<file path="src/rtl/io_pio_input.sv">
// Debounced parallel input port with per-pin edge capture and a
// level interrupt, behind a small word-addressed register file.
module io_pio_input #(
  parameter int WIDTH    = 8,
  parameter int DEBOUNCE = 16
) (
  input  logic             clk,
  input  logic             reset,
  input  logic [7:0]       addr,
  input  logic [31:0]      datain,
  input  logic             we,
  output logic [31:0]      dataout,
  input  logic [WIDTH-1:0] pio,
  output logic             irq
);

  localparam logic [15:0] CntMax = 16'(DEBOUNCE - 1);

  logic [WIDTH-1:0] sync1_q, sync2_q;
  logic [WIDTH-1:0] stable_q, stable_d;
  logic [15:0]      cnt_q [WIDTH];
  logic [15:0]      cnt_d [WIDTH];
  logic [WIDTH-1:0] edge_q, edge_d;
  logic [WIDTH-1:0] mask_q, mask_d;
  logic [WIDTH-1:0] rise_q, rise_d;
  logic [WIDTH-1:0] fall_q, fall_d;

  logic [5:0]       word;
  logic [WIDTH-1:0] wdata;
  logic [WIDTH-1:0] set;
  logic [WIDTH-1:0] clr;
  logic             unused_bits;

  assign word        = addr[7:2];
  assign wdata       = datain[WIDTH-1:0];
  assign unused_bits = ^{addr[1:0], datain};

  // A pin flips only after DEBOUNCE consecutive edges disagreeing.
  always_comb begin
    stable_d = stable_q;
    for (int i = 0; i < WIDTH; i++) begin
      cnt_d[i] = cnt_q[i];
      if (sync2_q[i] == stable_q[i]) begin
        cnt_d[i] = '0;
      end else if (cnt_q[i] == CntMax) begin
        stable_d[i] = sync2_q[i];
        cnt_d[i]    = '0;
      end else begin
        cnt_d[i] = cnt_q[i] + 16'd1;
      end
    end
  end

  always_comb begin
    set    = (rise_q & stable_d & ~stable_q)
           | (fall_q & ~stable_d & stable_q);
    clr    = '0;
    mask_d = mask_q;
    rise_d = rise_q;
    fall_d = fall_q;
    if (we) begin
      unique case (word)
        6'd1:    clr    = wdata;
        6'd2:    mask_d = wdata;
        6'd3:    rise_d = wdata;
        6'd4:    fall_d = wdata;
        default: ;
      endcase
    end
    // A new event beats a same-cycle clear.
    edge_d = (edge_q & ~clr) | set;
  end

  always_ff @(posedge clk or posedge reset) begin
    if (reset) begin
      sync1_q  <= '0;
      sync2_q  <= '0;
      stable_q <= '0;
      edge_q   <= '0;
      mask_q   <= '0;
      rise_q   <= '0;
      fall_q   <= '0;
      for (int i = 0; i < WIDTH; i++) cnt_q[i] <= '0;
    end else begin
      sync1_q  <= pio;
      sync2_q  <= sync1_q;
      stable_q <= stable_d;
      edge_q   <= edge_d;
      mask_q   <= mask_d;
      rise_q   <= rise_d;
      fall_q   <= fall_d;
      for (int i = 0; i < WIDTH; i++) cnt_q[i] <= cnt_d[i];
    end
  end

  always_comb begin
    dataout = '0;
    unique case (word)
      6'd0:    dataout = 32'(stable_q);
      6'd1:    dataout = 32'(edge_q);
      6'd2:    dataout = 32'(mask_q);
      6'd3:    dataout = 32'(rise_q);
      6'd4:    dataout = 32'(fall_q);
      default: dataout = '0;
    endcase
  end

  assign irq = |(edge_q & mask_q);

endmodule

</file>
<file path="config.mk">
export PLATFORM = asap7
export DESIGN_NAME = io_pio_input
export DESIGN_NICKNAME = d
export VERILOG_FILES = /design/src/rtl/io_pio_input.sv
export SDC_FILE = /design/constraint.sdc
export NUM_CORES = 1
export LEC_CHECK = 0
export BUFFER_PORTS_ARGS = -buffer_cell BUFx4_ASAP7_75t_R
export CAP_MARGIN = 20
export CORE_MARGIN = 2
export CORE_UTILIZATION = 50
export CORNER = BC
export CTS_CLUSTER_SIZE = 12
export DETAILED_ROUTE_END_ITERATION = 8
export PLACE_DENSITY_LB_ADDON = 0.12
export RECOVER_POWER = 25
export SYNTH_ARGS = -nofsm -noshare
export SYNTH_HDL_FRONTEND = slang
export SYNTH_SLANG_ARGS = --single-unit
</file>
<file path="constraint.sdc">
# times in ps, capacitances in fF
create_clock -name clk -period 360 [get_ports clk]
set_clock_uncertainty 15 [all_clocks]
set_input_delay 18 -clock clk [delete_from_list [all_inputs] [get_ports clk]]
set_output_delay 18 -clock clk [all_outputs]
set_load 2 [all_outputs]
</file>
==> metrics.cfg, run 1 <==
[setup_path]
criticalPathCategory = in -> async
end_kind = asynchronous set/reset pin
arrival_ps = 333
cp_max_fo = 65
critical_path_required_ps = 421
startpoint_type = input pin

[detailed_routing]
dr_wl_m3_um = 1150
vias_per_cell = 7.04
drc = 0
wl_m2_um = 946
drt-wirelength-per-cell_um = 1.87
drt.antenna.violating_nets = 0
drt_iter0_markers = 268
firstDrtPassIters = 4
routed_wl_um = 2330
m4_wirelength_um = 165
vias = 8758

[clock_network]
ctsResizeCount = 0
clkLatencyLatePin_ps = 64
numClockSinks = 184
cts_buffer_depth = 2
cts_setup_buffers = 0
cts_root_buf = BUFx4
cts_tree = done
postCtsHoldBufs = 81
h-tree-depth = 4
clkTransAtPathRegs_ps = 13
cts_buffers = 17

[synth]
async_flop_share_pct = 100
yosysUniqueCellTypes = 33
synth_top_cell_area_share_pct = 52.7
synthCells = 813
synth.avg_cell_area_um2 = 0.163
seq_area_frac_synth_pct = 52.7
yosys_warnings = 1
synth_top_flop_cell = DFFASRHQNx1
synthTopCellsByArea = DFFASRHQNx1 53%, OAI21x1 5.4%, NAND2x1 5.4%, AND3x1 4.8%, OR3x1 4.2%
synth_seq_cells = 184
post-synth-top-area-cell = DFFASRHQNx1
syn_area_um2 = 132

[sta]
fin_crit_sh_pct = 75.5
worst_slack_ps = 88.3
rsz0062_at_grt = false
hold_viol = 0
tns_ps = 0
slew-limit-headroom_pct = -50.1
min_period_ps = 272
setup_viol = 0
slew_viol_final = 66
worst_slew_pin_slew_ps = 480
max_freq_ghz = 3.68

[die]
die-width_um = 20.3
io_pins = 84
die_h_um = 20.3
die_area_um2 = 411
core_um2 = 258
rows = 59
initial_core_util_pct = 51.3

[placed_design]
port_buffers = 33
gp_congestion = 0.532
hpwl_um = 1580
post-place-ws_ps = 120
placed_cells = 1127

[final_layout]
mostFrequentLayoutCells = 184 x DFFASRHQNx1, 184 x TIEHIx1, 90 x BUFx2
nets = 1165
synthToLayoutAreaGrowth_pct = 17.8
stdcell_count = 1244
antenna_cells = 0
layout-drive-gt1-share_pct = 27.6

[status]
status = complete, but fails checks
violations = capacitance limit, slew limit

[grt]
grt_max_degree = 66
grt_pass1_vias = 7836
overflow = 0
grt_pass1_wl_um = 3810
gr-usage-all-layers_pct = 6.88

[worst_hold_path]
hold_path.class = in -> reg

[run]
max-cap-violations = 1

[power]
ir_drop_mv = 4.74
seqPwrFrac_pct = 43.0
p_clk_share_pct = 44.6
sw_frac_of_total_pct = 31.0
share_comb_of_total_power_pct = 12.4
power_leakage_nw = 72.9
p_per_area_nw_per_um2 = 8540
intPower_mw = 0.920
netSwitchingPower_mw = 0.413

## worst max-delay path, cell delays in order
cell	delay, ps
BUFx2	11
BUFx2	12
BUFx4	17
BUFx2	13
INVx1	129
BUFx6f	60
## state kept, by name, summed over array words and instances (netlist names)
| name | cells |
|---|---|
| cnt_q | 128 |
| mask_q | 8 |
| stable_q | 8 |
| sync2_q | 8 |
| fall_q | 8 |
| sync1_q | 8 |
| edge_q | 8 |
| rise_q | 8 |
## routing by layer
metal	share of wire (%)	vias to the layer above	global-route usage, %
M1	-	3293	-
M2	41	5053	16.6
M3	49	361	13.4
M4	7.1	51	1.95
M5	2.8	0	1.81
M6	0	0	0
M7	0	-	0
## synthesized netlist by cell type, drive strengths merged, types with 4 or more instances
| cell | instances |
|---|---|
| DFFASRHQN | 184 |
| NAND2 | 81 |
| AND3 | 72 |
| OR3 | 64 |
| OAI21 | 61 |
| BUF | 46 |
| OA21 | 40 |
| OR4 | 36 |
| AND2 | 33 |
| XOR2 | 32 |
| AND4 | 25 |
| INV | 24 |
| AOI21 | 22 |
| OA211 | 17 |
| OR2 | 15 |
| OR5 | 10 |
| AO21 | 9 |
| NOR2 | 9 |
| NAND3 | 8 |
| OA222 | 8 |
| OA22 | 8 |
| OAI22 | 4 |
## cells by family (layout without fill, tap and decap cells)
family                    count (synthesis)  after routing  share of synthesized area [%]
xor gates and xnor gates                 33             33                           4.00
buffers and inverters                    70            177                           3.45
DFF                                     184            184                           52.7
other                                     2            208                         0.0661
AOI/OAI and AO/OA                       169            169                           14.9
and+or+nand+nor                         355            355                           25.0
## worst paths after layout
path                                    to  slack [ps]  depth (start not counted)  startpoint
worst max-delay path              cnt_q[5]          88                          6       reset
worst min register to register  sync2_q[7]          16                          1  sync1_q[7]
max in group clk                 cnt_q[25]         118                          4   cnt_q[18]
worst max register to register   cnt_q[25]         118                          4   cnt_q[18]
min in group asynchronous        edge_q[2]          73                          5       reset
worst min-delay path             rise_q[1]           2                          5   datain[1]
## per-stage QoR
step	utilization [%]	instance area [µm²]	total power [mW]	hold WS [ps]
2_1_floorplan	-	141	0.702	-6.97
3_3_place_gp	56.2	145	0.723	9.27
3_5_place_dp	56.2	145	0.724	9.33
4_1_cts	60.3	156	1.34	0.141
5_1_grt	60.4	156	1.37	0.0891
6_report	60.4	156	1.33	2.47
## area by class of cell
type	instances	area, µm²
clock inverter	10	0.860
timing repair buffer	122	10.0
fill	1354	102
clock buffer	21	3.76
tap	118	3.44
inverter	24	1.05
tie	208	9.10
multi-input combinational	557	58.0
sequential	184	69.8
## power groups by stage
stage / registers [mW] / clock network [mW] / logic [mW]
2_1_floorplan: 0.581 / 0 / 0.121
3_3_place_gp: 0.584 / 0 / 0.139
3_5_place_dp: 0.584 / 0 / 0.140
4_1_cts: 0.572 / 0.601 / 0.163
5_1_grt: 0.575 / 0.624 / 0.175
6_report: 0.573 / 0.594 / 0.165
(Power assumes the default switching activity.)
==> run 2, diff against run 1 <==
--- a/config.mk
+++ b/config.mk
@@ -5,6 +5,7 @@
 export SDC_FILE = /design/constraint.sdc
 export NUM_CORES = 1
 export LEC_CHECK = 0
+export ABC_AREA = 1
 export BUFFER_PORTS_ARGS = -buffer_cell BUFx4_ASAP7_75t_R
 export CAP_MARGIN = 20
 export CORE_MARGIN = 2
==> constraint.sdc (replaced) <==
# times in ps, capacitances in fF
create_clock -name clk -period 270 [get_ports clk]
set_clock_uncertainty 15 [all_clocks]
set_input_delay 13.5 -clock clk [delete_from_list [all_inputs] [get_ports clk]]
set_output_delay 13.5 -clock clk [all_outputs]
set_load 2 [all_outputs]
==> metrics.cfg, run 2 <==
[detailed_routing]
drc = 0  ; unchanged
drt_iter0_markers = 234  ; -13%
drt-wirelength-per-cell_um = 1.61  ; -14%
vias = 10500  ; +20%
vias_per_cell = 6.17  ; -12%
routed_wl_um = 2740  ; +17%
drt.antenna.violating_nets = 0  ; unchanged
firstDrtPassIters = 4  ; unchanged

[synth]
seq_area_frac_synth_pct = 42.6  ; -10 points
synth_most_common_cell = NAND2x1
synth_top_flop_cell = DFFASRHQNx1
async_flop_share_pct = 100  ; unchanged
synthTopCellsByCount = 207 x NAND2x1, 185 x INVx1, 184 x DFFASRHQNx1
post-synth-top-area-cell = DFFASRHQNx1
syn_area_um2 = 164  ; +24%
yosysUniqueCellTypes = 35  ; +6.1%
yosys_warnings = 1  ; unchanged
synthTopCellsByArea = DFFASRHQNx1 43%, NAND2x1 11%, NOR2x1 9.1%, OAI21x1 5.5%, INVx1 4.9%
synth_top_cell_area_share_pct = 42.6  ; -10 points
synth.avg_cell_area_um2 = 0.135  ; -17%
synthCells = 1211  ; +49%
synth_seq_cells = 184  ; unchanged

[die]
die_area_um2 = 488  ; +19%
rows = 66  ; +12%
io_pins = 84  ; unchanged
die_h_um = 22.1  ; +9.0%
core_um2 = 321  ; +25%
initial_core_util_pct = 51.0  ; -0.34 points
die-width_um = 22.1  ; +9.0%

[clock_network]
clkLatencyLatePin_ps = 66  ; +2 ps
cts_tree = done
h-tree-depth = 4  ; unchanged
cts_buffer_depth = 2  ; unchanged
cts_buffers = 17  ; unchanged
cts_root_buf = BUFx4
clkTransAtPathRegs_ps = 16  ; +3 ps
numClockSinks = 184  ; unchanged
ctsResizeCount = 0  ; unchanged

[run]
max-cap-violations = 0  ; -1

[setup_path]
critical_path_required_ps = 242  ; -180 ps
r2r_start = stable_q[1]
reg2reg_to = cnt_q[108]
end_kind = output port
rrSetupSlack_ps = 64  ; -54 ps
arrival_ps = 196  ; -137 ps
r2r_cells = 4  ; unchanged
criticalPathCategory = reg -> out
cp_max_fo = 2  ; -97%
startpoint_type = register

[placed_design]
gp_congestion = 0.555  ; +4.2%
post-place-ws_ps = 64.5  ; -55.0 ps
port_buffers = 33  ; unchanged
hpwl_um = 1990  ; +26%

[sta]
fin_crit_sh_pct = 83.3
max_freq_ghz = 4.45
min_period_ps = 225
setup_viol = 0  ; unchanged
rsz0062_at_grt = false
worst_slack_ps = 45.1  ; -43.2 ps
slew_viol_final = 0  ; -100%
hold_viol = 0  ; unchanged
tns_ps = 0  ; unchanged
worst_slew_pin_slew_ps = 204  ; -276 ps
slew-limit-headroom_pct = 36.3  ; +86 points

[power]
p_total_mw = 1.84  ; +38%
ir_drop_mv = 5.11  ; +7.8%
p_per_area_nw_per_um2 = 9640  ; +13%
power_leakage_nw = 90.1  ; +24%

[final_layout]
top_register = cnt_q
synthToLayoutAreaGrowth_pct = 16.7
antenna_cells = 0  ; unchanged
layout-drive-gt1-share_pct = 20.4  ; -7.2 points
mostFrequentLayoutCell = NAND2x1
mostFrequentLayoutCells = 207 x NAND2x1, 185 x INVx1, 184 x DFFASRHQNx1, 184 x TIEHIx1, 170 x NOR2x1
nets = 1604  ; +38%
largest_reg_flops = 128  ; unchanged

[grt]
grt_pass1_wl_um = 4620  ; +21%
overflow = 0  ; unchanged
gr-usage-all-layers_pct = 7.11  ; +0.23 points
grt_pass1_vias = 10000  ; +28%
grt_max_degree = 61  ; -7.6%

[worst_hold_path]
hold_path_end = edge_q[3]
hold_path.class = in -> reg
worstHoldStart = addr[4]
hold_depth = 7  ; +2

[status]
status = complete, no violations

-- run 2: worst max-delay path by stage --
| stage | slack [ps] | start | to |
|---|---|---|---|
| 2_1_floorplan | 73 | reset | cnt_q[0] |
| 3_3_place_gp | 67 | addr[2] | dataout[2] |
| 3_5_place_dp | 65 | addr[3] | rise_q[3] |
| 4_1_cts | 42 | edge_q[6] | irq |
| 5_1_grt | 35 | edge_q[7] | irq |
| 6_report | 45 | edge_q[1] | irq |
-- run 2: cell type report --
cell class | count | area [µm²]
Clock buffer | 18 | 3.44
Clock inverter | 14 | 2.00
Fill cell | 1822 | 130
Inverter | 195 | 8.70
Multi-Input combinational cell | 791 | 81.9
Sequential cell | 184 | 69.8
Tap cell | 132 | 3.85
Tie cell | 208 | 9.10
Timing Repair Buffer | 156 | 12.4
-- run 2: cell families after synthesis --
family	Yosys count	share of synthesized area [%]
compound gates	183	12.8
buf+inv	234	7.37
xor+xnor	16	1.57
simple gates	592	35.6
other cells	2	0.0534
flops	184	42.6
-- run 2: repair_timing --
action,in CTS,in global routing
setup buffers,0,0
endpoints found under the hold margin,104,0
hold buffers,117,0
-- run 2: where the power goes --
group          internal, mW  switching [mW]  total, mW
logic                 0.111           0.172      0.283
clock network         0.393           0.430      0.823
registers             0.703          0.0334      0.737
total                  1.21           0.635       1.84
-- run 2: per-stage QoR --
step | instance area (µm²) | instances | hold WS [ps] | util, %
after detailed placement | 177 | 1549 | 4.82 | 55.2
final | 191 | 1698 | 7.18 | 59.5
after global routing | 191 | 1698 | 4.35 | 59.5
after global placement | 177 | 1549 | 4.78 | 55.2
after floorplan | 173 | 1417 | -11.5 | -
after CTS | 191 | 1698 | 3.31 | 59.5
-- run 2: routing by layer --
layer / part of all wire [%] / global-route usage (%) / wire length, µm / vias to the layer above
M4: 6.8 / 1.67 / 187 / 48
M6: 0 / 0 / 0 / 0
M7: 0 / 0 / 0 / -
M2: 40 / 16.4 / 1080 / 5854
M1: - / - / - / 4209
M5: 2.1 / 1.74 / 58 / 0
M3: 51 / 14.7 / 1410 / 365
-- run 2: worst max-delay path, stage by stage, from the launching register on --
cell	delay [ps]
DFFASRHQNx1	46
INVx1	12
AO22x1	23
OR4x1	28
BUFx4	21
==> run 3, diff against run 2 <==
--- a/config.mk
+++ b/config.mk
@@ -5,7 +5,7 @@
 export SDC_FILE = /design/constraint.sdc
 export NUM_CORES = 1
 export LEC_CHECK = 0
-export ABC_AREA = 1
+export ABC_AREA = 0
 export BUFFER_PORTS_ARGS = -buffer_cell BUFx4_ASAP7_75t_R
 export CAP_MARGIN = 20
 export CORE_MARGIN = 2
==> constraint.sdc (replaced) <==
# times in ps, capacitances in fF
create_clock -name clk -period 210 [get_ports clk]
set_clock_uncertainty 15 [all_clocks]
set_input_delay 10.5 -clock clk [delete_from_list [all_inputs] [get_ports clk]]
set_output_delay 10.5 -clock clk [all_outputs]
set_load 2 [all_outputs]
==> metrics.cfg, run 3 (synthesis gave the netlist of run 1 again) <==
[detailed_routing]
wl_m2_um = 967  ; -11%
drc = 0  ; unchanged
vias_per_cell = 6.91  ; +12%
dr_wl_m3_um = 1240  ; -12%
drt_iter0_markers = 256  ; +9.4%
vias = 9153  ; -13%
drt.antenna.violating_nets = 0  ; unchanged
routed_wl_um = 2450  ; -11%
firstDrtPassIters = 4  ; unchanged
drt-wirelength-per-cell_um = 1.85  ; +15%
m4_wirelength_um = 206  ; +10%

[setup_path]
slowest_delay_ps = 52  ; +6 ps
critical_path_required_ps = 185  ; -57 ps
path_depth = 3  ; -1
path_cells = OAI22x1 -> OR4x1 -> BUFx4f
worst-path-buf-inv = 1  ; -1
cp_max_fo = 3  ; +1
end_kind = output port
r2r_cells = 4  ; unchanged
rrSetupSlack_ps = 9  ; -55 ps
r2r_start = cnt_q[101]
criticalPathCategory = reg -> out
startpoint_type = register
cp_slowest_cell = DFFASRHQNx1
reg2reg_to = cnt_q[109]
arrival_ps = 177  ; -19 ps
critPathTopFamily = flip-flops

[final_layout]
synthToLayoutAreaGrowth_pct = 23.2
largest_reg_flops = 128  ; unchanged
antenna_cells = 0  ; unchanged
layout-drive-gt1-share_pct = 32.5  ; +12 points
nets = 1245  ; -22%
mostFrequentLayoutCells = 184 x DFFASRHQNx1, 184 x TIEHIx1, 111 x BUFx2
fillCellCount = 1349  ; -26%
top_register = cnt_q

[clock_network]
cts_setup_buffers = 0  ; unchanged
cts_tree = done
numClockSinks = 184  ; unchanged
cts_buffer_depth = 2  ; unchanged
clkLatencyLatePin_ps = 64  ; -2 ps
cts_root_buf = BUFx4
h-tree-depth = 4  ; unchanged
clkTransAtPathRegs_ps = 13  ; -3 ps
cts_buffers = 17  ; unchanged

[sta]
fin_crit_sh_pct = 96.6
holdWs_ps = 4.44  ; -2.74 ps
max_freq_ghz = 4.93
tns_ps = 0  ; unchanged
rsz0062_at_grt = false
setup_viol = 0  ; unchanged
min_period_ps = 203
hold_viol = 0  ; unchanged
worst_slew_pin_slew_ps = 148  ; -56.1 ps
slew_viol_final = 0  ; unchanged
slew-limit-headroom_pct = 53.8  ; +18 points

[die]
rows = 59  ; -11%
die_h_um = 20.3  ; -8.3%
initial_core_util_pct = 51.3  ; +0.34 points
die_area_um2 = 411  ; -16%
core_um2 = 258  ; -20%
die-width_um = 20.3  ; -8.3%
io_pins = 84  ; unchanged

[power]
power_leakage_nw = 82.8  ; -8.0%
p_per_area_nw_per_um2 = 14700  ; +52%
ir_drop_mv = 11.6  ; +130%

[placed_design]
hpwl_um = 1710  ; -14%
port_buffers = 33  ; unchanged
gp_congestion = 0.534  ; -3.8%

[run]
max-cap-violations = 0  ; unchanged

[grt]
grt_pass1_wl_um = 3990  ; -14%
grt_max_degree = 40  ; -34%
overflow = 0  ; unchanged
grt_pass1_vias = 8288  ; -17%
gr-usage-all-layers_pct = 7.22  ; +0.11 points

[worst_hold_path]
hold_path.class = in -> reg
worstHoldStart = addr[4]
hold_path_end = fall_q[1]
hold_depth = 7  ; unchanged

[status]
status = complete, no violations

run 3: routing by layer:
layer	part of all wire [%]	vias up	GRT usage [%]
M7	0	-	0
M3	50	413	14.4
M6	0	0	0
M1	-	3453	-
M5	1.5	0	1.33
M4	8.4	38	2.11
M2	40	5249	17.4
run 3: what timing repair did:
| item | CTS | global route |
|---|---|---|
| resized for setup | 0 | 2 |
| hold buffers | 103 | 0 |
| endpoints found under the setup margin | 0 | 6 |
| endpoints found under the hold margin | 224 | 0 |
run 3: worst max-delay path by stage:
stage	from	endpoint	slack, ps
final	edge_q[1]	irq	7
after global routing	stable_q[2]	dataout[2]	0.3
after CTS	edge_q[1]	irq	0.9
after detailed placement	cnt_q[19]	cnt_q[31]	11
after global placement	cnt_q[19]	cnt_q[31]	13
after floorplan	cnt_q[80]	cnt_q[90]	0.5
run 3: per-stage QoR:
stage | std cells | area [µm²] | setup slack, ps | utilization, % | power [mW]
global placement | 1190 | 151 | 12.5 | 58.4 | 1.26
floorplan | 1019 | 142 | 0.482 | - | 1.20
global route | 1324 | 163 | 0.306 | 63.2 | 2.47
detailed placement | 1190 | 151 | 10.5 | 58.4 | 1.26
finish | 1324 | 163 | 7.22 | 63.2 | 2.39
CTS | 1324 | 163 | 0.870 | 63.3 | 2.41
run 3: worst register-to-register path, stage by stage, from the launching register on:
cell and delay [ps]:
DFFASRHQNx1 52, OR3x1 32, OR3x1 45, OR3x1 31, AOI21x1 10
run 3: layout make-up:
class,instances,area (µm²),share of cell area (%)
clock buffer,23,4.43,2.72
clock inverter,8,0.729,0.447
inverter,24,1.05,0.644
multi-input combinational,557,58.0,35.6
sequential,184,69.8,42.8
tap,118,3.44,2.11
tie,208,9.10,5.58
timing repair buffer,202,16.6,10.2
run 3: power by group:
group | internal [mW] | switching [mW] | leakage (nW) | total (mW)
registers | 0.916 | 0.0559 | 19.7 | 0.972
clock network | 0.606 | 0.498 | 4.72 | 1.10
logic | 0.158 | 0.157 | 58.4 | 0.315
